File: src/rtl/ad_emu_pkg.sv
// Shared encodings for the serial ADC slave emulator: sample modes, fx register
// offsets, responder FSM states and the noise LFSR constants.
package ad_emu_pkg;

    typedef enum logic [1:0] {
        MODE_CONST  = 2'd0,
        MODE_RAMP   = 2'd1,
        MODE_TOGGLE = 2'd2
    } mode_e;

    typedef enum logic [1:0] {
        ST_IDLE = 2'd0,
        ST_LEAD = 2'd1,
        ST_DATA = 2'd2,
        ST_TAIL = 2'd3
    } state_e;

    localparam logic [15:0] REG_MODE    = 16'h0000;
    localparam logic [15:0] REG_STEP_LO = 16'h0001;
    localparam logic [15:0] REG_STEP_HI = 16'h0002;
    localparam logic [15:0] REG_CONST_LO = 16'h0003;
    localparam logic [15:0] REG_CONST_HI = 16'h0004;
    localparam logic [15:0] REG_FRAMES  = 16'h0005;
    localparam logic [15:0] REG_ABORTS  = 16'h0006;
    localparam logic [15:0] REG_STATUS  = 16'h0007;
    localparam logic [15:0] REG_NOISE   = 16'h0008;

    // Right-shifting Fibonacci form: feedback from bits 0,2,3,5 (taps 16,14,13,11).
    localparam logic [15:0] LFSR_SEED = 16'hACE1;
    localparam logic [15:0] LFSR_TAPS = 16'h002D;

endpackage

File: src/rtl/ad_emu_pat.sv
// Sample word generator: constant, ramp or toggle, advanced once per frame start.
// With AD_EMU_NOISE_EN defined, an LFSR perturbs the low nibble through noise_mask.
module ad_emu_pat
    import ad_emu_pkg::*;
#(
    parameter int DW = 16
) (
    input  logic          clk_sys,
    input  logic          rst_n,
    input  logic          advance,
    input  logic          clr,
    input  logic [1:0]    mode,
    input  logic [DW-1:0] step,
    input  logic [DW-1:0] cst,
`ifdef AD_EMU_NOISE_EN
    input  logic [3:0]    noise_mask,
`endif
    output logic [DW-1:0] sample
);

    logic [DW-1:0] acc;
    logic          phase;
    logic [DW-1:0] gen_sample;

    always_comb begin
        gen_sample = cst;
        case (mode)
            MODE_RAMP:   gen_sample = acc;
            MODE_TOGGLE: gen_sample = phase ? ~cst : cst;
            default:     gen_sample = cst;
        endcase
    end

    // A mode write clears the generator even if it lands on a frame start.
    always_ff @(posedge clk_sys) begin
        if (!rst_n) begin
            acc   <= '0;
            phase <= 1'b0;
        end else if (clr) begin
            acc   <= '0;
            phase <= 1'b0;
        end else if (advance) begin
            if (mode == MODE_RAMP)   acc   <= acc + step;
            if (mode == MODE_TOGGLE) phase <= ~phase;
        end
    end

`ifdef AD_EMU_NOISE_EN
    logic [15:0] lfsr;

    always_ff @(posedge clk_sys) begin
        if (!rst_n)       lfsr <= LFSR_SEED;
        else if (advance) lfsr <= {^(lfsr & LFSR_TAPS), lfsr[15:1]};
    end

    assign sample = gen_sample ^ {{(DW-4){1'b0}}, lfsr[3:0] & noise_mask};
`else
    assign sample = gen_sample;
`endif

endmodule

File: src/rtl/ad_emu_top.sv
// Serial ADC slave emulator: answers a cs_n/sclk master with programmable sample
// words, configured over the fx bus. Optional noise injection under AD_EMU_NOISE_EN.
module ad_emu_top
    import ad_emu_pkg::*;
#(
    parameter int DW          = 16,
    parameter int LEAD_BITS   = 2,
    parameter int SYNC_STAGES = 2
) (
    input  logic        clk_sys,
    input  logic        rst_n,
    input  logic        cs_n,
    input  logic        sclk,
    output logic        sdata,
    input  logic [21:0] fx_waddr,
    input  logic        fx_wr,
    input  logic [7:0]  fx_data,
    input  logic        fx_rd,
    input  logic [21:0] fx_raddr,
    output logic [7:0]  fx_q,
    input  logic [5:0]  dev_id
);

    localparam int CW = $clog2(DW + LEAD_BITS + 1);

    logic [SYNC_STAGES-1:0] cs_sync, sclk_sync;
    logic                   cs_d, sclk_d;
    logic                   cs_s, sclk_s, cs_fall, cs_rise, sclk_fall;

    state_e        state, state_nx;
    logic [DW-1:0] shreg, shreg_nx;
    logic [CW-1:0] cnt, cnt_nx;
    logic          sdata_nx, advance, frame_inc, abort_inc;

    logic [1:0]    mode_reg;
    logic [DW-1:0] step_reg, const_reg, sample;
    logic [7:0]    frame_cnt, abort_cnt, rdata;
    logic          wsel, rsel, mode_wr;
    logic [15:0]   woff;

    always_ff @(posedge clk_sys) begin
        if (!rst_n) begin
            cs_sync   <= '0;
            sclk_sync <= '0;
            cs_d      <= 1'b0;
            sclk_d    <= 1'b0;
        end else begin
            cs_sync   <= {cs_sync[SYNC_STAGES-2:0], cs_n};
            sclk_sync <= {sclk_sync[SYNC_STAGES-2:0], sclk};
            cs_d      <= cs_s;
            sclk_d    <= sclk_s;
        end
    end

    assign cs_s      = cs_sync[SYNC_STAGES-1];
    assign sclk_s    = sclk_sync[SYNC_STAGES-1];
    assign cs_fall   = cs_d & ~cs_s;
    assign cs_rise   = ~cs_d & cs_s;
    assign sclk_fall = sclk_d & ~sclk_s;

    always_ff @(posedge clk_sys) begin
        if (!rst_n) begin
            state <= ST_IDLE;
            shreg <= '0;
            cnt   <= '0;
            sdata <= 1'b0;
        end else begin
            state <= state_nx;
            shreg <= shreg_nx;
            cnt   <= cnt_nx;
            sdata <= sdata_nx;
        end
    end

    // cnt holds remaining lead falls in LEAD, remaining bits after the current one in DATA.
    always_comb begin
        state_nx  = state;
        shreg_nx  = shreg;
        cnt_nx    = cnt;
        sdata_nx  = sdata;
        advance   = 1'b0;
        frame_inc = 1'b0;
        abort_inc = 1'b0;
        case (state)
            ST_IDLE: begin
                sdata_nx = 1'b0;
                if (cs_fall) begin
                    advance  = 1'b1;
                    shreg_nx = sample;
                    if (LEAD_BITS == 0) begin
                        state_nx = ST_DATA;
                        sdata_nx = sample[DW-1];
                        cnt_nx   = CW'(DW - 1);
                    end else begin
                        state_nx = ST_LEAD;
                        cnt_nx   = CW'(LEAD_BITS);
                    end
                end
            end
            ST_LEAD: begin
                if (cs_rise) begin
                    state_nx  = ST_IDLE;
                    sdata_nx  = 1'b0;
                    abort_inc = 1'b1;
                end else if (sclk_fall) begin
                    if (cnt == CW'(1)) begin
                        state_nx = ST_DATA;
                        sdata_nx = shreg[DW-1];
                        cnt_nx   = CW'(DW - 1);
                    end else begin
                        cnt_nx = cnt - CW'(1);
                    end
                end
            end
            ST_DATA: begin
                if (cs_rise) begin
                    state_nx  = ST_IDLE;
                    sdata_nx  = 1'b0;
                    abort_inc = 1'b1;
                end else if (sclk_fall) begin
                    if (cnt == '0) begin
                        state_nx = ST_TAIL;
                        sdata_nx = 1'b0;
                    end else begin
                        shreg_nx = shreg << 1;
                        sdata_nx = shreg[DW-2];
                        cnt_nx   = cnt - CW'(1);
                    end
                end
            end
            default: begin
                sdata_nx = 1'b0;
                if (cs_rise) begin
                    state_nx  = ST_IDLE;
                    frame_inc = 1'b1;
                end
            end
        endcase
    end

    assign wsel    = fx_wr && (fx_waddr[21:16] == dev_id);
    assign rsel    = fx_rd && (fx_raddr[21:16] == dev_id);
    assign woff    = fx_waddr[15:0];
    assign mode_wr = wsel && (woff == REG_MODE);

`ifdef AD_EMU_NOISE_EN
    logic [3:0] noise_mask;

    always_ff @(posedge clk_sys) begin
        if (!rst_n)                          noise_mask <= '0;
        else if (wsel && woff == REG_NOISE)  noise_mask <= fx_data[3:0];
    end
`endif

    always_ff @(posedge clk_sys) begin
        if (!rst_n) begin
            mode_reg  <= MODE_CONST;
            step_reg  <= '0;
            const_reg <= '0;
        end else if (wsel) begin
            case (woff)
                REG_MODE:     mode_reg        <= fx_data[1:0];
                REG_STEP_LO:  step_reg[7:0]   <= fx_data;
                REG_STEP_HI:  step_reg[15:8]  <= fx_data;
                REG_CONST_LO: const_reg[7:0]  <= fx_data;
                REG_CONST_HI: const_reg[15:8] <= fx_data;
                default: ;
            endcase
        end
    end

    // A clearing write beats a same-cycle increment.
    always_ff @(posedge clk_sys) begin
        if (!rst_n) begin
            frame_cnt <= '0;
            abort_cnt <= '0;
        end else begin
            if (wsel && woff == REG_FRAMES) frame_cnt <= '0;
            else if (frame_inc)             frame_cnt <= frame_cnt + 8'd1;
            if (wsel && woff == REG_ABORTS) abort_cnt <= '0;
            else if (abort_inc)             abort_cnt <= abort_cnt + 8'd1;
        end
    end

    always_comb begin
        rdata = 8'h00;
        case (fx_raddr[15:0])
            REG_MODE:     rdata = {6'b0, mode_reg};
            REG_STEP_LO:  rdata = step_reg[7:0];
            REG_STEP_HI:  rdata = step_reg[15:8];
            REG_CONST_LO: rdata = const_reg[7:0];
            REG_CONST_HI: rdata = const_reg[15:8];
            REG_FRAMES:   rdata = frame_cnt;
            REG_ABORTS:   rdata = abort_cnt;
            REG_STATUS:   rdata = {6'b0, cs_s, state != ST_IDLE};
`ifdef AD_EMU_NOISE_EN
            REG_NOISE:    rdata = {4'b0, noise_mask};
`endif
            default:      rdata = 8'h00;
        endcase
    end

    always_ff @(posedge clk_sys) begin
        if (!rst_n)     fx_q <= 8'h00;
        else if (rsel)  fx_q <= rdata;
        else if (fx_rd) fx_q <= 8'h00;
    end

    ad_emu_pat #(.DW(DW)) u_pat (
        .clk_sys    (clk_sys),
        .rst_n      (rst_n),
        .advance    (advance),
        .clr        (mode_wr),
        .mode       (mode_reg),
        .step       (step_reg),
        .cst        (const_reg),
`ifdef AD_EMU_NOISE_EN
        .noise_mask (noise_mask),
`endif
        .sample     (sample)
    );

endmodule

File: config.mk
export PLATFORM = asap7
export DESIGN_NAME = ad_emu_top
export DESIGN_NICKNAME = d
export VERILOG_FILES = /design/src/rtl/ad_emu_pkg.sv /design/src/rtl/ad_emu_pat.sv /design/src/rtl/ad_emu_top.sv
export SDC_FILE = /design/constraint.sdc
export NUM_CORES = 1
export LEC_CHECK = 0
export BUFFER_PORTS_ARGS = -buffer_cell BUFx4_ASAP7_75t_R
export CORE_UTILIZATION = 55
export CORNER = TC
export CTS_BUF_LIST = BUFx4_ASAP7_75t_R
export DETAILED_ROUTE_END_ITERATION = 10
export PLACE_DENSITY_LB_ADDON = 0.1
export SLEW_MARGIN = 20
export SYNTH_ARGS = -nofsm -noshare
export SYNTH_HDL_FRONTEND = slang
export SYNTH_SLANG_ARGS = --single-unit
File: constraint.sdc
# times in ps, capacitances in fF
create_clock -name clk_sys -period 363 [get_ports clk_sys]
set_clock_uncertainty 15 [all_clocks]
set_input_delay 18.15 -clock clk_sys [delete_from_list [all_inputs] [get_ports clk_sys]]
set_output_delay 18.15 -clock clk_sys [all_outputs]
set_load 0.5 [all_outputs]
File: asap7_excerpts/config.mk
# Some lines of asap7/config.mk
# The design's config.mk overrides what is set with ?=.
export DONT_USE_CELLS          = *x1p*_ASAP7* *xp*_ASAP7*
export DONT_USE_CELLS          += SDF* ICG*
export IO_PLACER_H             ?= M4
export IO_PLACER_V             ?= M5
export MIN_ROUTING_LAYER       ?= M2
export MIN_CLK_ROUTING_LAYER   ?= M4
export MAX_ROUTING_LAYER       ?= M7
File: asap7_excerpts/tech.lef
# Some lines of asap7/lef/asap7_tech_1x_201209.lef
LAYER M1
  TYPE ROUTING ;
  DIRECTION VERTICAL ;
  PITCH 0.036 ;
  WIDTH 0.018 ;
END M1
LAYER M2
  TYPE ROUTING ;
  DIRECTION HORIZONTAL ;
  WIDTH 0.018 ;
  PITCH 0.045 0.036 ;
END M2
LAYER M3
  TYPE ROUTING ;
  DIRECTION VERTICAL ;
  PITCH 0.036 ;
  WIDTH 0.018 ;
END M3
LAYER M4
  TYPE ROUTING ;
  DIRECTION HORIZONTAL ;
  PITCH 0.048 ;
  WIDTH 0.024 ;
END M4
LAYER M5
  TYPE ROUTING ;
  DIRECTION VERTICAL ;
  PITCH 0.048 ;
  WIDTH 0.024 ;
END M5
LAYER M6
  TYPE ROUTING ;
  DIRECTION HORIZONTAL ;
  PITCH 0.064 ;
  WIDTH 0.032 ;
END M6
LAYER M7
  TYPE ROUTING ;
  DIRECTION VERTICAL ;
  PITCH 0.064 ;
  WIDTH 0.032 ;
  TYPE ROUTING ;
  DIRECTION VERTICAL ;
END M7
# Some lines of asap7/lef/asap7sc7p5t_28_R_1x_220121a.lef
SITE asap7sc7p5t
  CLASS CORE ;
  SIZE 0.054 BY 0.270 ;
END asap7sc7p5t
File: asap7_excerpts/setRC.tcl
# Some lines of asap7/setRC.tcl
# Resistance in kohm and capacitance in fF, per um of wire. Final timing uses extracted values instead.
set_layer_rc -layer M2 -resistance 4.62311E-02 -capacitance 1.84542E-01
set_layer_rc -layer M3 -resistance 3.63251E-02 -capacitance 1.53955E-01
set_layer_rc -layer M4 -resistance 2.03083E-02 -capacitance 1.89434E-01
set_layer_rc -layer M5 -resistance 1.93005E-02 -capacitance 1.71593E-01
set_layer_rc -layer M6 -resistance 1.18619E-02 -capacitance 1.76146E-01
set_layer_rc -layer M7 -resistance 1.25311E-02 -capacitance 1.47030E-01
set_wire_rc -signal -resistance 3.23151E-02 -capacitance 1.73323E-01
set_wire_rc -clock -resistance 5.13971E-02 -capacitance 1.44549E-01
File: asap7_excerpts/cells.lib
/* An excerpt, not the whole library; the values are those that the flow read. Cells: for some kinds
   of gate, the type with the most instances after synthesis (run 1). It also covers part of the
   worst setup path after synthesis (run 1). Delay tables are given for some arcs of that path, cut
   to the rows and columns near its slews and loads. Where several tables fit an arc's edges, the
   slowest sets its delay; tables that set no delay on this path are left out. Further tables are
   examples, with their first few index points only. Units and nominal conditions, the same in each
   file, are given once. Other cells, attributes and tables are omitted. */
/* asap7/lib/NLDM/asap7sc7p5t_OA_RVT_TT_nldm_211120.lib.gz */
library (asap7sc7p5t_OA_RVT_TT_nldm_211120) {
  delay_model : table_lookup;
  capacitive_load_unit (1,ff);
  leakage_power_unit : "1pW";
  time_unit : "1ps";
  voltage_unit : "1V";
  nom_temperature : 25;
  nom_voltage : 0.7;
  operating_conditions (PVT_0P7V_25C) {
    process : 1;
    temperature : 25;
    voltage : 0.7;
  }
  lu_table_template (delay_template_7x7_x1) {
    variable_1 : input_net_transition;
    variable_2 : total_output_net_capacitance;
  }
  power_lut_template (power_template_7x7_x1) {
    variable_1 : input_transition_time;
    variable_2 : total_output_net_capacitance;
  }
  cell (OA211x2_ASAP7_75t_R) {
    area : 0.11664;
    leakage_power () {
      value : 158.446;
    }
    pin (Y) {
      direction : output;
      function : "(A1 * B * C) + (A2 * B * C)";
      internal_power () {
        related_pin : "C";
        when : "(!A1 * A2 * B)";
        rise_power (power_template_7x7_x1) {
          index_1 ("5, 10, 20");
          index_2 ("1.44, 2.88");
          values ( \
            "0.182451, 0.188444", \
            "0.18054, 0.186668", \
            "0.179179, 0.184837" \
          );
        }
      }
    }
    pin (A1) {
      direction : input;
      capacitance : 0.488092;
    }
    pin (A2) {
      direction : input;
      capacitance : 0.516908;
    }
    pin (B) {
      direction : input;
      capacitance : 0.393812;
    }
    pin (C) {
      direction : input;
      capacitance : 0.404454;
    }
  }
  cell (OA22x2_ASAP7_75t_R) {
    area : 0.1458;
    pin (Y) {
      direction : output;
      function : "(A1 * B1) + (A1 * B2) + (A2 * B1) + (A2 * B2)";
      timing () {
        related_pin : "B2";
        timing_sense : positive_unate;
        timing_type : combinational;
        when : "(A1 * !A2 * !B1)";
        cell_fall (delay_template_7x7_x1) {
          index_1 ("10, 20");
          index_2 ("1.44, 2.88");
          values ( \
            "27.5207, 31.2037", \
            "30.7048, 34.3799" \
          );
        }
      }
    }
    pin (A1) {
      direction : input;
      capacitance : 0.547235;
    }
    pin (A2) {
      direction : input;
      capacitance : 0.585863;
    }
    pin (B1) {
      direction : input;
      capacitance : 0.500152;
    }
    pin (B2) {
      direction : input;
      capacitance : 0.554659;
    }
  }
}
/* asap7/lib/NLDM/asap7sc7p5t_SEQ_RVT_TT_nldm_220123.lib */
library (asap7sc7p5t_SEQ_RVT_TT_nldm_220123) {
  lu_table_template (delay_template_7x7) {
    variable_1 : input_net_transition;
    variable_2 : total_output_net_capacitance;
  }
  power_lut_template (passive_power_template_7x1) {
    variable_1 : input_transition_time;
  }
  cell (DFFHQNx1_ASAP7_75t_R) {
    area : 0.2916;
    leakage_power () {
      value : 229.737;
    }
    pin (QN) {
      direction : output;
      function : "IQN";
      timing () {
        related_pin : "CLK";
        timing_sense : non_unate;
        timing_type : rising_edge;
        cell_fall (delay_template_7x7) {
          index_1 ("5, 10");
          index_2 ("2.88, 5.76");
          values ( \
            "58.9449, 71.3712", \
            "60.6831, 73.1098" \
          );
        }
      }
    }
    pin (CLK) {
      direction : input;
      capacitance : 0.474736;
      internal_power () {
        when : "(!D * !QN)";
        fall_power (passive_power_template_7x1) {
          index_1 ("5, 10");
          values ( \
            "0.573837, 0.570405" \
          );
        }
      }
    }
    pin (D) {
      direction : input;
      capacitance : 0.558822;
    }
    ff (IQN,IQNN) {
      clocked_on : "CLK";
      next_state : "!D";
    }
  }
}
/* asap7/lib/NLDM/asap7sc7p5t_SIMPLE_RVT_TT_nldm_211120.lib.gz */
library (asap7sc7p5t_SIMPLE_RVT_TT_nldm_211120) {
  lu_table_template (delay_template_7x7_x1) {
    variable_1 : input_net_transition;
    variable_2 : total_output_net_capacitance;
  }
  cell (AND3x2_ASAP7_75t_R) {
    area : 0.10206;
    pin (Y) {
      direction : output;
      function : "(A * B * C)";
      timing () {
        related_pin : "B";
        timing_sense : positive_unate;
        timing_type : combinational;
        cell_rise (delay_template_7x7_x1) {
          index_1 ("5, 10");
          index_2 ("1.44, 2.88");
          values ( \
            "27.904, 32.1262", \
            "29.0595, 33.2905" \
          );
        }
      }
    }
    pin (A) {
      direction : input;
      capacitance : 0.590458;
    }
    pin (B) {
      direction : input;
      capacitance : 0.550805;
    }
    pin (C) {
      direction : input;
      capacitance : 0.584114;
    }
  }
  cell (MAJx2_ASAP7_75t_R) {
    area : 0.13122;
    pin (Y) {
      direction : output;
      function : "(A * B) + (A * C) + (B * C)";
      timing () {
        related_pin : "C";
        timing_sense : positive_unate;
        timing_type : combinational;
        when : "(!A * B)";
        cell_fall (delay_template_7x7_x1) {
          index_1 ("10, 20, 40, 80");
          index_2 ("1.44, 2.88");
          values ( \
            "28.7274, 32.2831", \
            "31.6061, 35.1627", \
            "36.8218, 40.3671", \
            "44.6411, 48.3506" \
          );
        }
      }
    }
    pin (A) {
      direction : input;
      capacitance : 0.597618;
    }
    pin (B) {
      direction : input;
      capacitance : 1.12771;
    }
    pin (C) {
      direction : input;
      capacitance : 0.95901;
    }
  }
  cell (NAND2x1_ASAP7_75t_R) {
    area : 0.08748;
    leakage_power () {
      value : 91.2355;
    }
    pin (Y) {
      direction : output;
      function : "(!A) + (!B)";
    }
    pin (A) {
      direction : input;
      capacitance : 0.990183;
    }
    pin (B) {
      direction : input;
      capacitance : 0.990331;
    }
  }
  cell (NOR2x1_ASAP7_75t_R) {
    area : 0.08748;
    pin (Y) {
      direction : output;
      function : "(!A * !B)";
      timing () {
        related_pin : "B";
        timing_sense : negative_unate;
        timing_type : combinational;
        cell_rise (delay_template_7x7_x1) {
          index_1 ("40, 80");
          index_2 ("1.44, 2.88");
          values ( \
            "20.4139, 27.8606", \
            "26.358, 36.3008" \
          );
        }
      }
    }
    pin (A) {
      direction : input;
      capacitance : 1.00136;
    }
    pin (B) {
      direction : input;
      capacitance : 1.01718;
    }
  }
  cell (OR3x1_ASAP7_75t_R) {
    area : 0.08748;
    pin (Y) {
      direction : output;
      function : "(A) + (B) + (C)";
      timing () {
        related_pin : "C";
        timing_sense : positive_unate;
        timing_type : combinational;
        cell_rise (delay_template_7x7_x1) {
          index_1 ("10, 20");
          index_2 ("0.72, 1.44");
          values ( \
            "16.0139, 19.159", \
            "19.1532, 22.2542" \
          );
        }
      }
    }
    pin (A) {
      direction : input;
      capacitance : 0.591509;
    }
    pin (B) {
      direction : input;
      capacitance : 0.553062;
    }
    pin (C) {
      direction : input;
      capacitance : 0.553348;
    }
  }
  cell (XNOR2x2_ASAP7_75t_R) {
    area : 0.16038;
    pin (Y) {
      direction : output;
      function : "(A * B) + (!A * !B)";
      timing () {
        related_pin : "B";
        timing_sense : negative_unate;
        timing_type : combinational;
        when : "!A";
        cell_rise (delay_template_7x7_x1) {
          index_1 ("5, 10, 20, 40");
          index_2 ("1.44, 2.88, 5.76");
          values ( \
            "28.2009, 31.5034, 37.5101", \
            "29.7374, 33.0178, 39.0257", \
            "32.7222, 36.0274, 42.0367", \
            "37.669, 40.9712, 46.978" \
          );
        }
      }
    }
    pin (A) {
      direction : input;
      capacitance : 0.972655;
    }
    pin (B) {
      direction : input;
      capacitance : 0.940348;
    }
  }
}
Word-level counts from Yosys, hierarchy flattened. Cells that the tools add are included. Widths: inputs -> output; s select.

Flip-flop bits (word level): 105. Output and inout bits: 9. Word-level logic and storage cells: 130.

Add/sub/neg operators: 4. Equality and inequality tests: 30. Mux-type cells: 39. Bitwise logic cells: 9. Reduce and logical (&&, ||, !) cells: 30.

Operators by type and width (number): $eq 16x3->1 const B (7); $mux 16 (5); $eq 16x2->1 const B (4); $pmux 16 s2 (2); $pmux 8 s8 (1); $mux 5 (7); $eq 16x1->1 const B (2); $logic_not 16->1 (2); $add 16x16->16 (1); $add 8x1->8 const B (2); $mux 2 (8); $mux 8 (2); $not 16->16 (1); $pmux 5 s3 (1); $reduce_and 2->1 (7); $eq 6x6->1 (2); $ne 2x2->1 const B (6); $ne 3x3->1 const B (4); $mux 1 (11); $reduce_or 2->1 (4); $reduce_and 7->1 (1); $pmux 2 s3 (1); $reduce_and 6->1 (1); $reduce_bool 2->1 (3); other kinds (15) (27).

Longest topological paths before layout. Gate-level depths: netlist (run 1).

Word-level depth: 5. Depth in mapped cells: 10. Depth with buffers taken out: 10.

By module. From an unflattened synthesis (run 1), not the netlist that was laid out.

Cells, all modules: 858. Area total of the unflattened synthesis: 104.801 sq um.

By module, submodules not included: ad_emu_top (times used 1, cells an instance 543, area an instance 68.220 sq um, sequential area each 25.661 sq um); ad_emu_pat (times used 1, cells an instance 315, area an instance 36.581 sq um, sequential area each 4.957 sq um).

Worst setup path before layout (run 1). Ideal clock, no wire load.

Path type: register to register. Start: register step_reg[0]. End: register u_pat.acc[14]. Setup time: 20.1 ps. Arrival time: 343.3 ps. Path slack: -15.4 ps. Cell stages (with the launch flop): 11. Path buffers: 0. Clock period less this slack: 378.4 ps. Cell sequence: DFFHQNx1 NOR2x1 FAx1 MAJx2 MAJx2 OA21x2 OA211x2 OA22x2 XNOR2x2 OR3x1 AND3x2.

Word-level cells in the longest chain between the ends: 1.

RTL lines: from (decl) (line ad_emu_top.sv:36) `logic [DW-1:0] step_reg, const_reg, sample;`; from (signal assigned) (line ad_emu_top.sv:163) `REG_STEP_LO: step_reg[7:0] <= fx_data;`; $add 16x16->16 (line ad_emu_pat.sv:43) `if (mode == MODE_RAMP) acc <= acc + step;`; to (signal assigned) (line ad_emu_pat.sv:43); to (decl) (line ad_emu_pat.sv:21) `logic [DW-1:0] acc;`.

Every way passes these cells. A chain may end at the register's enable or synchronous reset.

Worst setup path in the final report (run 1).
Start: register u_pat.acc[0]. End: register u_pat.acc[14].

Word-level cells in the longest chain between the ends: 1.

RTL lines (line): $add 16x16->16 (ad_emu_pat.sv:43).

Every way passes these cells.

Cells and area after synthesis (run 1), for the excerpt's cell types.
Instances and area: DFFHQNx1 (number 105, total area 30.618 sq um); NAND2x1 (number 79, total area 6.911 sq um); OA211x2 (number 74, total area 8.631 sq um); OR3x1 (number 33, total area 2.887 sq um); NOR2x1 (number 28, total area 2.449 sq um); OA22x2 (number 23, total area 3.353 sq um); XNOR2x2 (number 12, total area 1.925 sq um); MAJx2 (number 10, total area 1.312 sq um); AND3x2 (number 5, total area 0.510 sq um); types not in the excerpt (30) (number 353, total area 34.934 sq um); total (number 722, total area 93.531 sq um).

Worst setup path after synthesis (run 1), arc by arc. Ideal clock, no wire load.

Path type: register to register. Clock arrival at the launching flip-flop: 0.0 ps.

Arcs: DFFHQNx1 (arc CLK->QN, edges rise->fall, input slew 0.0 ps, load capacitance 4.75 fF, cell delay 65.3 ps, arrival at the output 65.3 ps); NOR2x1 (arc B->Y, edges fall->rise, input slew 46.8 ps, load capacitance 2.00 fF, cell delay 24.5 ps, arrival at the output 89.7 ps); FAx1 (arc B->CON, edges rise->fall, input slew 30.6 ps, load capacitance 1.79 fF, cell delay 30.2 ps, arrival at the output 119.9 ps); MAJx2 (arc C->Y, edges fall->fall, input slew 37.8 ps, load capacitance 0.96 fF, cell delay 35.1 ps, arrival at the output 155.0 ps); MAJx2 (arc C->Y, edges fall->fall, input slew 10.7 ps, load capacitance 1.42 fF, cell delay 28.9 ps, arrival at the output 183.9 ps); OA21x2 (arc A2->Y, edges fall->fall, input slew 13.0 ps, load capacitance 2.43 fF, cell delay 28.4 ps, arrival at the output 212.3 ps); OA211x2 (arc A1->Y, edges fall->fall, input slew 14.7 ps, load capacitance 0.55 fF, cell delay 31.6 ps, arrival at the output 243.9 ps); OA22x2 (arc B2->Y, edges fall->fall, input slew 12.5 ps, load capacitance 0.84 fF, cell delay 26.8 ps, arrival at the output 270.7 ps); XNOR2x2 (arc B->Y, edges fall->rise, input slew 10.4 ps, load capacitance 1.49 fF, cell delay 30.0 ps, arrival at the output 300.6 ps); OR3x1 (arc C->Y, edges rise->rise, input slew 13.4 ps, load capacitance 0.55 fF, cell delay 16.3 ps, arrival at the output 317.0 ps); AND3x2 (arc B->Y, edges rise->rise, input slew 9.2 ps, load capacitance 0.56 fF, cell delay 26.3 ps, arrival at the output 343.3 ps).

Arrival time: 343.3 ps. Required time: 327.9 ps. Path slack: -15.4 ps.

==> metrics.cfg, run 1 <==
[status]
status=finished, final reports clean

[sta]
fin_crit_sh_pct=98.3
final_max_slew_viol_count=0
rsz0062_at_grt=yes
worstMarginPinSlew_ps=142
min_period_ps=357
finalSetupTns_ps=0
final_hold_viol_count=0
setup_viol=0
maxSlewHeadroom_pct=55.7
fmax_ghz=2.80
hold_ws_ps=2.53

[critical_path]
r2r_start=u_pat.acc[0]
cp.required_ps=404
crit_path_end_kind=register
crit_end=u_pat.acc[14]
reg2reg_depth=10
cp.arrival_ps=398
path_max_fanout=3
crit_path_start_kind=register
crit_path_start=u_pat.acc[0]
rrSetupSlack_ps=6
crit_type=reg2reg
reg2reg_to=u_pat.acc[14]

[floorplan]
core-area_um2=169
die_x_um=15.0
row_count=48
fp.dieH_um=15.0
initial_utilization_pct=55.5
dieArea_um2=226
io_pins=73

[clock_network]
clock_latency_ps=69
post-cts-setup-buffers=0
htree_levels=3
cts_sinks=105
cts_tree=done
cts_buffers=9
cts_buffer_depth=2
cts-root-buf=BUFx4
clk_pin_slew_worst_paths_ps=33

[yosys]
seq_area_frac_synth_pct=32.7
synth.net_count=787
yosysUniqueCellTypes=39
syn_avg_cell_area_um2=0.130
synth_cells=722
synthFlopType=DFFHQNx1
synth_seq_cells=105
yosysWarnings=1
synth_compound_area_share_pct=26.3
ys_async_sr_fraction_pct=0
syn_area_um2=93.5
yosys.area_share.simple_pct=25.4
synth_comb_area_leader=compound AO/OA/AOI/OAI gates
synth_xor_area_share_pct=7.37
synthAdderAreaFrac_pct=1.62

[finish]
layout-drive-gt1-share_pct=46.7
fillers=900
final_common_cell=DFFHQNx1
fin_area_um2=107
nNetsFinal=892
layout_common_cells=DFFHQNx1, BUFx4, NAND2x1, OA211x2, INVx1
area_delta_synth_final_pct=14.6
diodes=0

[routing]
drt-wirelength-per-cell_um=2.22
vias=7144
postRouteAntennaNets=0
drtIter0Drc=194
routed_wirelength_mm=2.06
dr.pass1.iters=3
avgViaCountPerCell=7.71
drc=0

[power_and_ir_drop]
power.total_mw=0.596
peakVddDrop_v=0.00204
power_density_nw_per_um2=5560
leakagePower_nw=111

[global_routing]
grt_usage_pct=11.1
grt_pass1_vias=6614
grt_max_degree=77
grt_overflow=0
grt_pass1_wl_mm=3.23

[placement]
place_hpwl_mm=1.60
placed_area_um2=104
portBuffers=72
place.gp.congestion=0.618

[run]
max-cap-violations=0

[min_path]
min_from=fx_waddr[1]
hp-class=in2reg

-- worst max-delay path, cell delays in order, from the launching register on --
cell	delay [ps]
DFFHQNx1	61
NOR2x1	19
FAx1	25
MAJx2	34
MAJx2	30
OA21x2	28
OA211x2	32
OA22x2	27
XNOR2x2	30
OR3x1	17
AND3x2	27
-- cell families (layout without fill, tap and decap cells) --
logic type,after synthesis,count (layout)
flip-flops,105,105
AND/OR/NAND/NOR,259,259
buffers and inverters,96,205
adder cells (fa/ha/maj),11,11
AO/OA/AOI/OAI,208,208
XOR/XNOR,43,43
-- layout make-up --
cell class              count  area (um2)  share of cell area [%]
clock inverters             5       0.394                   0.367
inverters                  46        2.03                    1.89
clock buffers              10        1.02                   0.952
repair buffers            144        13.6                    12.7
flip-flops and latches    105        30.6                    28.6
well taps                  96        2.80                    2.61
multi-input cells         521        56.8                    53.0
-- power by group --
part	switching, mW	internal [mW]
logic	0.0334	0.0430
clock network	0.116	0.0559
registers	0.00311	0.345
-- through the flow --
stage               util (%)  setup WS, ps  std cells
CTS                     63.6          6.17        927
floorplan                  -         -6.90        722
global route            63.6         -1.70        927
detailed placement      61.6          1.10        887
finish                  63.6          6.12        927
global placement        61.6          6.09        887
-- cells in the mapped netlist, types with 5 or more instances --
cell / number / area, um2
AND2x2: 25 / 2.19
AND3x1: 37 / 3.24
AND3x2: 5 / 0.510
AO21x1: 30 / 2.62
AOI21x1: 20 / 2.33
BUFx2: 38 / 2.77
BUFx3: 6 / 0.525
BUFx6f: 5 / 0.729
DFFHQNx1: 105 / 30.6
INVx1: 46 / 2.01
MAJx2: 10 / 1.31
NAND2x1: 79 / 6.91
NOR2x1: 28 / 2.45
OA211x2: 74 / 8.63
OA21x2: 23 / 2.35
OA22x2: 23 / 3.35
OAI21x1: 17 / 1.98
OAI22x1: 9 / 1.31
OR2x2: 14 / 1.22
OR3x1: 33 / 2.89
OR4x1: 16 / 1.63
OR5x1: 7 / 0.816
XNOR2x2: 12 / 1.92
XOR2x2: 31 / 4.97
-- routing by layer --
layer  track usage (%)  up-vias  wire length, um
M1                   -     2768                -
M2                24.5     3914              750
M3                23.0      403             1050
M4                3.48       59              198
M5                2.66        0               67
M6                   0        0                0
M7                   0        -                0
-- timing repair --
item,in CTS,in global routing
hold buffers,25,0
endpoints found under the setup margin,0,2
gates resized for setup,0,2
endpoints found under the hold margin,50,0
-- how the worst min path moves through the flow --
stage                    to  cells after the start
6_report       abort_cnt[3]                      4
5_1_grt        abort_cnt[4]                      4
4_1_cts        abort_cnt[3]                      4
2_1_floorplan    cs_sync[0]                      1
3_3_place_gp     cs_sync[0]                      2
3_5_place_dp     cs_sync[0]                      2
Power figures use the tool's default switching activity.
==> run 2, diff against run 1 <==
--- a/config.mk
+++ b/config.mk
@@ -10,7 +10,7 @@
 export CORNER = TC
 export CTS_BUF_LIST = BUFx4_ASAP7_75t_R
 export DETAILED_ROUTE_END_ITERATION = 10
-export PLACE_DENSITY_LB_ADDON = 0.1
+export PLACE_DENSITY = 0.8
 export SLEW_MARGIN = 20
 export SYNTH_ARGS = -nofsm -noshare
 export SYNTH_HDL_FRONTEND = slang
==> metrics.cfg, run 2 (synthesis gave the netlist of run 1 again) <==
[clock_network]
post-cts-setup-buffers=0
clk_pin_slew_worst_paths_ps=33
clock_latency_ps=69
cts-root-buf=BUFx4
cts_buffers=9
cts_tree=done
htree_levels=3
cts_buffer_depth=2
cts_sinks=105

[global_routing]
grt_max_degree=77
grt_pass1_wl_mm=3.14
grt_pass1_vias=6690
grt_overflow=0
grt_usage_pct=10.5

[routing]
drtIter0Drc=168
drt-wirelength-per-cell_um=2.12
m4_length_um=175
vias=7091
avgViaCountPerCell=7.70
wl_m2_um=724
drc=0
dr.pass1.iters=4
postRouteAntennaNets=0
route.m3.wl_um=985
routed_wirelength_mm=1.95

[sta]
fin_ws_ps=3.38
final_hold_viol_count=0
worstMarginPinSlew_ps=144
fin_crit_sh_pct=99.1
setup_viol=0
final_max_slew_viol_count=0
fmax_ghz=2.78
maxSlewHeadroom_pct=55.0
rsz0062_at_grt=yes
min_period_ps=360

[critical_path]
crit_path_end_kind=register
path_delay_family=adder cells
crit_top_cell=MAJx2
crit_chain=NOR2x1 > FAx1 > MAJx2 > MAJx2 > OA21x2 > OA211x2 > OA22x2 > XNOR2x2 > OR3x1 > AND3x2
cp.arrival_ps=400
crit_type=reg2reg
path_buf_inv=0
crit_path_start_kind=register
critPathSlowestCell=DFFHQNx1
rrSetupSlack_ps=3
cp.required_ps=403
path_max_fanout=3
critPathMaxStageDelay_ps=61

[run]
max-cap-violations=0

[power_and_ir_drop]
power.total_mw=0.599
leakagePower_nw=110
peakVddDrop_v=0.00226
power_density_nw_per_um2=5610

[min_path]
hp-class=in2reg

[placement]
portBuffers=72
place.gp.congestion=0.596
pre_cts_ws_ps=2.84
dp_cells=879
placed_area_um2=103
place_hpwl_mm=1.51

[finish]
fin_area_um2=107
layout_common_cells=DFFHQNx1, BUFx4, NAND2x1, OA211x2, INVx1
diodes=0
post-route-util_pct=63.2
layout-drive-gt1-share_pct=46.3
nNetsFinal=885
area_delta_synth_final_pct=14.0
fin_cells=921
final_common_cell=DFFHQNx1

[status]
status=finished, final reports clean

[floorplan]
row_count=48
initial_utilization_pct=55.5
core-area_um2=169
die_x_um=15.0
io_pins=73
dieArea_um2=226
fp.dieH_um=15.0

-- run 2: cell type report --
class,instances,area (um2)
clock buffers,9,0.919
clock inverters,7,0.569
fillers,826,62.0
inverters,46,2.03
multi-input cells,521,56.8
flip-flops and latches,105,30.6
well taps,96,2.80
repair buffers,137,12.9
-- run 2: repair_timing --
| action | CTS | global route |
|---|---|---|
| hold buffers | 26 | 0 |
| resized for setup | 0 | 2 |
| hold endpoints to repair | 55 | 0 |
| setup endpoints to repair | 0 | 3 |
-- run 2: worst paths after layout --
| check | startpoint | endpoint | cells after the start |
|---|---|---|---|
| max | u_pat.acc[0] | u_pat.acc[14] | 10 |
| min | fx_data[3] | step_reg[11] | 4 |
| min reg2reg | cs_sync[0] | cs_sync[1] | 2 |
| max reg2reg | u_pat.acc[0] | u_pat.acc[14] | 10 |
-- run 2: layer usage --
metal	up-vias	global-route usage [%]	share of wire, %
M1	2755	-	-
M2	3853	23.6	37
M3	421	21.9	50
M4	62	2.51	9.0
M5	0	3.04	3.3
M6	0	0	0
M7	-	0	0
-- run 2: where the power goes --
| group | internal (mW) | leakage (nW) | switching, mW | total [mW] |
|---|---|---|---|---|
| Combinational | 0.0426 | 85.4 | 0.0330 | 0.0757 |
| Sequential | 0.345 | 23.1 | 0.00313 | 0.348 |
| Clock | 0.0541 | 1.71 | 0.121 | 0.175 |
-- run 2: metrics by stage --
step	TNS [ps]	hold WS (ps)
after floorplan	-6.90	9.20
after global placement	0	33.9
after detailed placement	0	34.1
after CTS	0	7.20
after global routing	-5.74	4.61
final	0	7.69
-- run 2: worst reg2reg max path, delay by kind of cell, from the launching register on --
kind | cells | stage delay [ps]
xor+xnor | 1 | 31
simple gates | 3 | 65
flops | 1 | 61
compound gates | 3 | 87
fa+ha+maj | 3 | 90
==> run 3, diff against run 2 <==
--- a/config.mk
+++ b/config.mk
@@ -11,6 +11,7 @@
 export CTS_BUF_LIST = BUFx4_ASAP7_75t_R
 export DETAILED_ROUTE_END_ITERATION = 10
 export PLACE_DENSITY = 0.8
+export RECOVER_POWER = 50
 export SLEW_MARGIN = 20
 export SYNTH_ARGS = -nofsm -noshare
 export SYNTH_HDL_FRONTEND = slang
==> constraint.sdc (replaced) <==
# times in ps, capacitances in fF
create_clock -name clk_sys -period 330 [get_ports clk_sys]
set_clock_uncertainty 15 [all_clocks]
set_input_delay 16.5 -clock clk_sys [delete_from_list [all_inputs] [get_ports clk_sys]]
set_output_delay 16.5 -clock clk_sys [all_outputs]
set_load 0.5 [all_outputs]
==> metrics.cfg, run 3 (synthesis gave the netlist of run 1 again) <==
[sta]
finalSetupTns_ps=-110
setup_viol=8
final_hold_viol_count=0
hold_ws_ps=5.63
fin_crit_sh_pct=109
maxSlewHeadroom_pct=17.6
fin_ws_ps=-30.5
min_period_ps=360
final_max_slew_viol_count=0
fmax_ghz=2.77
rsz0062_at_grt=yes
worstMarginPinSlew_ps=264

[finish]
layout_common_cells=DFFHQNx1, BUFx4, NAND2x1, OA211x2, BUFx3
layout-drive-gt1-share_pct=50.2
fin_cells=973
fin_area_um2=112
diodes=0
nNetsFinal=937
post-route-util_pct=66.2
final_common_cell=DFFHQNx1
area_delta_synth_final_pct=19.4

[placement]
place_hpwl_mm=1.60
dp_cells=918
pre_cts_ws_ps=-33.9
placed_area_um2=107
place.gp.congestion=0.590
portBuffers=72

[clock_network]
cts_tree=done
clk_pin_slew_worst_paths_ps=33
cts-root-buf=BUFx4
cts_buffers=9
clock_latency_ps=71
cts_buffer_depth=2
cts_sinks=105
htree_levels=3

[status]
failed_checks=setup timing
status=complete, but fails checks

[critical_path]
cp.required_ps=371
critPathSlowestCell=DFFHQNx1
crit_type=reg2reg
path_max_fanout=3
crit_path_end_kind=register
crit_chain=NOR2x1 > FAx1 > MAJx2 > MAJx2 > OA21x2 > OA211x2 > OA22x2 > XNOR2x2 > OR3x1 > AND3x2
crit_path_start_kind=register
cp.arrival_ps=402
crit_top_cell=MAJx2
path_delay_family=adder cells
path_buf_inv=0
critPathMaxStageDelay_ps=61

[run]
max-cap-violations=0

[routing]
drtIter0Drc=182
drt-wirelength-per-cell_um=2.12
vias=7338
avgViaCountPerCell=7.54
dr.pass1.iters=4
routed_wirelength_mm=2.06
postRouteAntennaNets=0
drc=0

[global_routing]
grt_max_degree=77
grt_usage_pct=11.1
grt_pass1_vias=6815
grt_overflow=0
grt_pass1_wl_mm=3.23

[min_path]
hp-class=in2reg

[power_and_ir_drop]
power_density_nw_per_um2=5990
power.total_mw=0.669
leakagePower_nw=121
peakVddDrop_v=0.00218

[floorplan]
fp.dieH_um=15.0
io_pins=73
row_count=48
dieArea_um2=226
initial_utilization_pct=55.5
core-area_um2=169
die_x_um=15.0

[run 3: cell count changes in the layout (fill, tap and decap cells not counted), moves of 3 or more]
cell    delta
BUFx2      +9
BUFx3     +39
BUFx6f     +5
INVx3      -3
[run 3: path summary, 6_finish.rpt]
check	startpoint	end	slack, ps	cells after the start
max	step_reg[0]	u_pat.acc[14]	-30	10
min	fx_data[7]	step_reg[15]	6	4
max reg2reg	step_reg[0]	u_pat.acc[14]	-30	10
min reg2reg	sclk_sync[0]	sclk_sync[1]	45	2
[run 3: area by class of cell]
class / count / area (um2)
Tap cell: 96 / 2.80
Multi-Input combinational cell: 521 / 57.0
Fill cell: 791 / 57.0
Clock inverter: 6 / 0.525
Clock buffer: 10 / 1.02
Timing Repair Buffer: 189 / 17.6
Inverter: 46 / 2.03
Sequential cell: 105 / 30.7
[run 3: worst min-delay path, stage by stage]
cell,delay [ps]
BUFx2,15
BUFx4,24
BUFx2,21
OA211x2,31
[run 3: repair_timing]
action,in CTS,in global routing
cloned,0,0
hold buffers,26,1
gates resized for setup,4,4
setup buffers,7,5
endpoints found under the hold margin,56,1
pin swaps,17,18
setup endpoints to repair,9,13
[run 3: power breakdown]
part | leakage, nW | internal (mW) | switching [mW] | total [mW]
Clock | 1.81 | 0.0638 | 0.135 | 0.198
Combinational | 96.3 | 0.0497 | 0.0376 | 0.0875
Sequential | 23.2 | 0.380 | 0.00333 | 0.383
[run 3: per-layer routing]
metal | track usage (%) | part of all wire [%] | routed length, um
M7 | 0 | 0 | 0
M6 | 0 | 0 | 0
M5 | 3.42 | 3.3 | 68
M4 | 3.24 | 10 | 214
M3 | 23.3 | 51 | 1060
M2 | 23.7 | 35 | 719
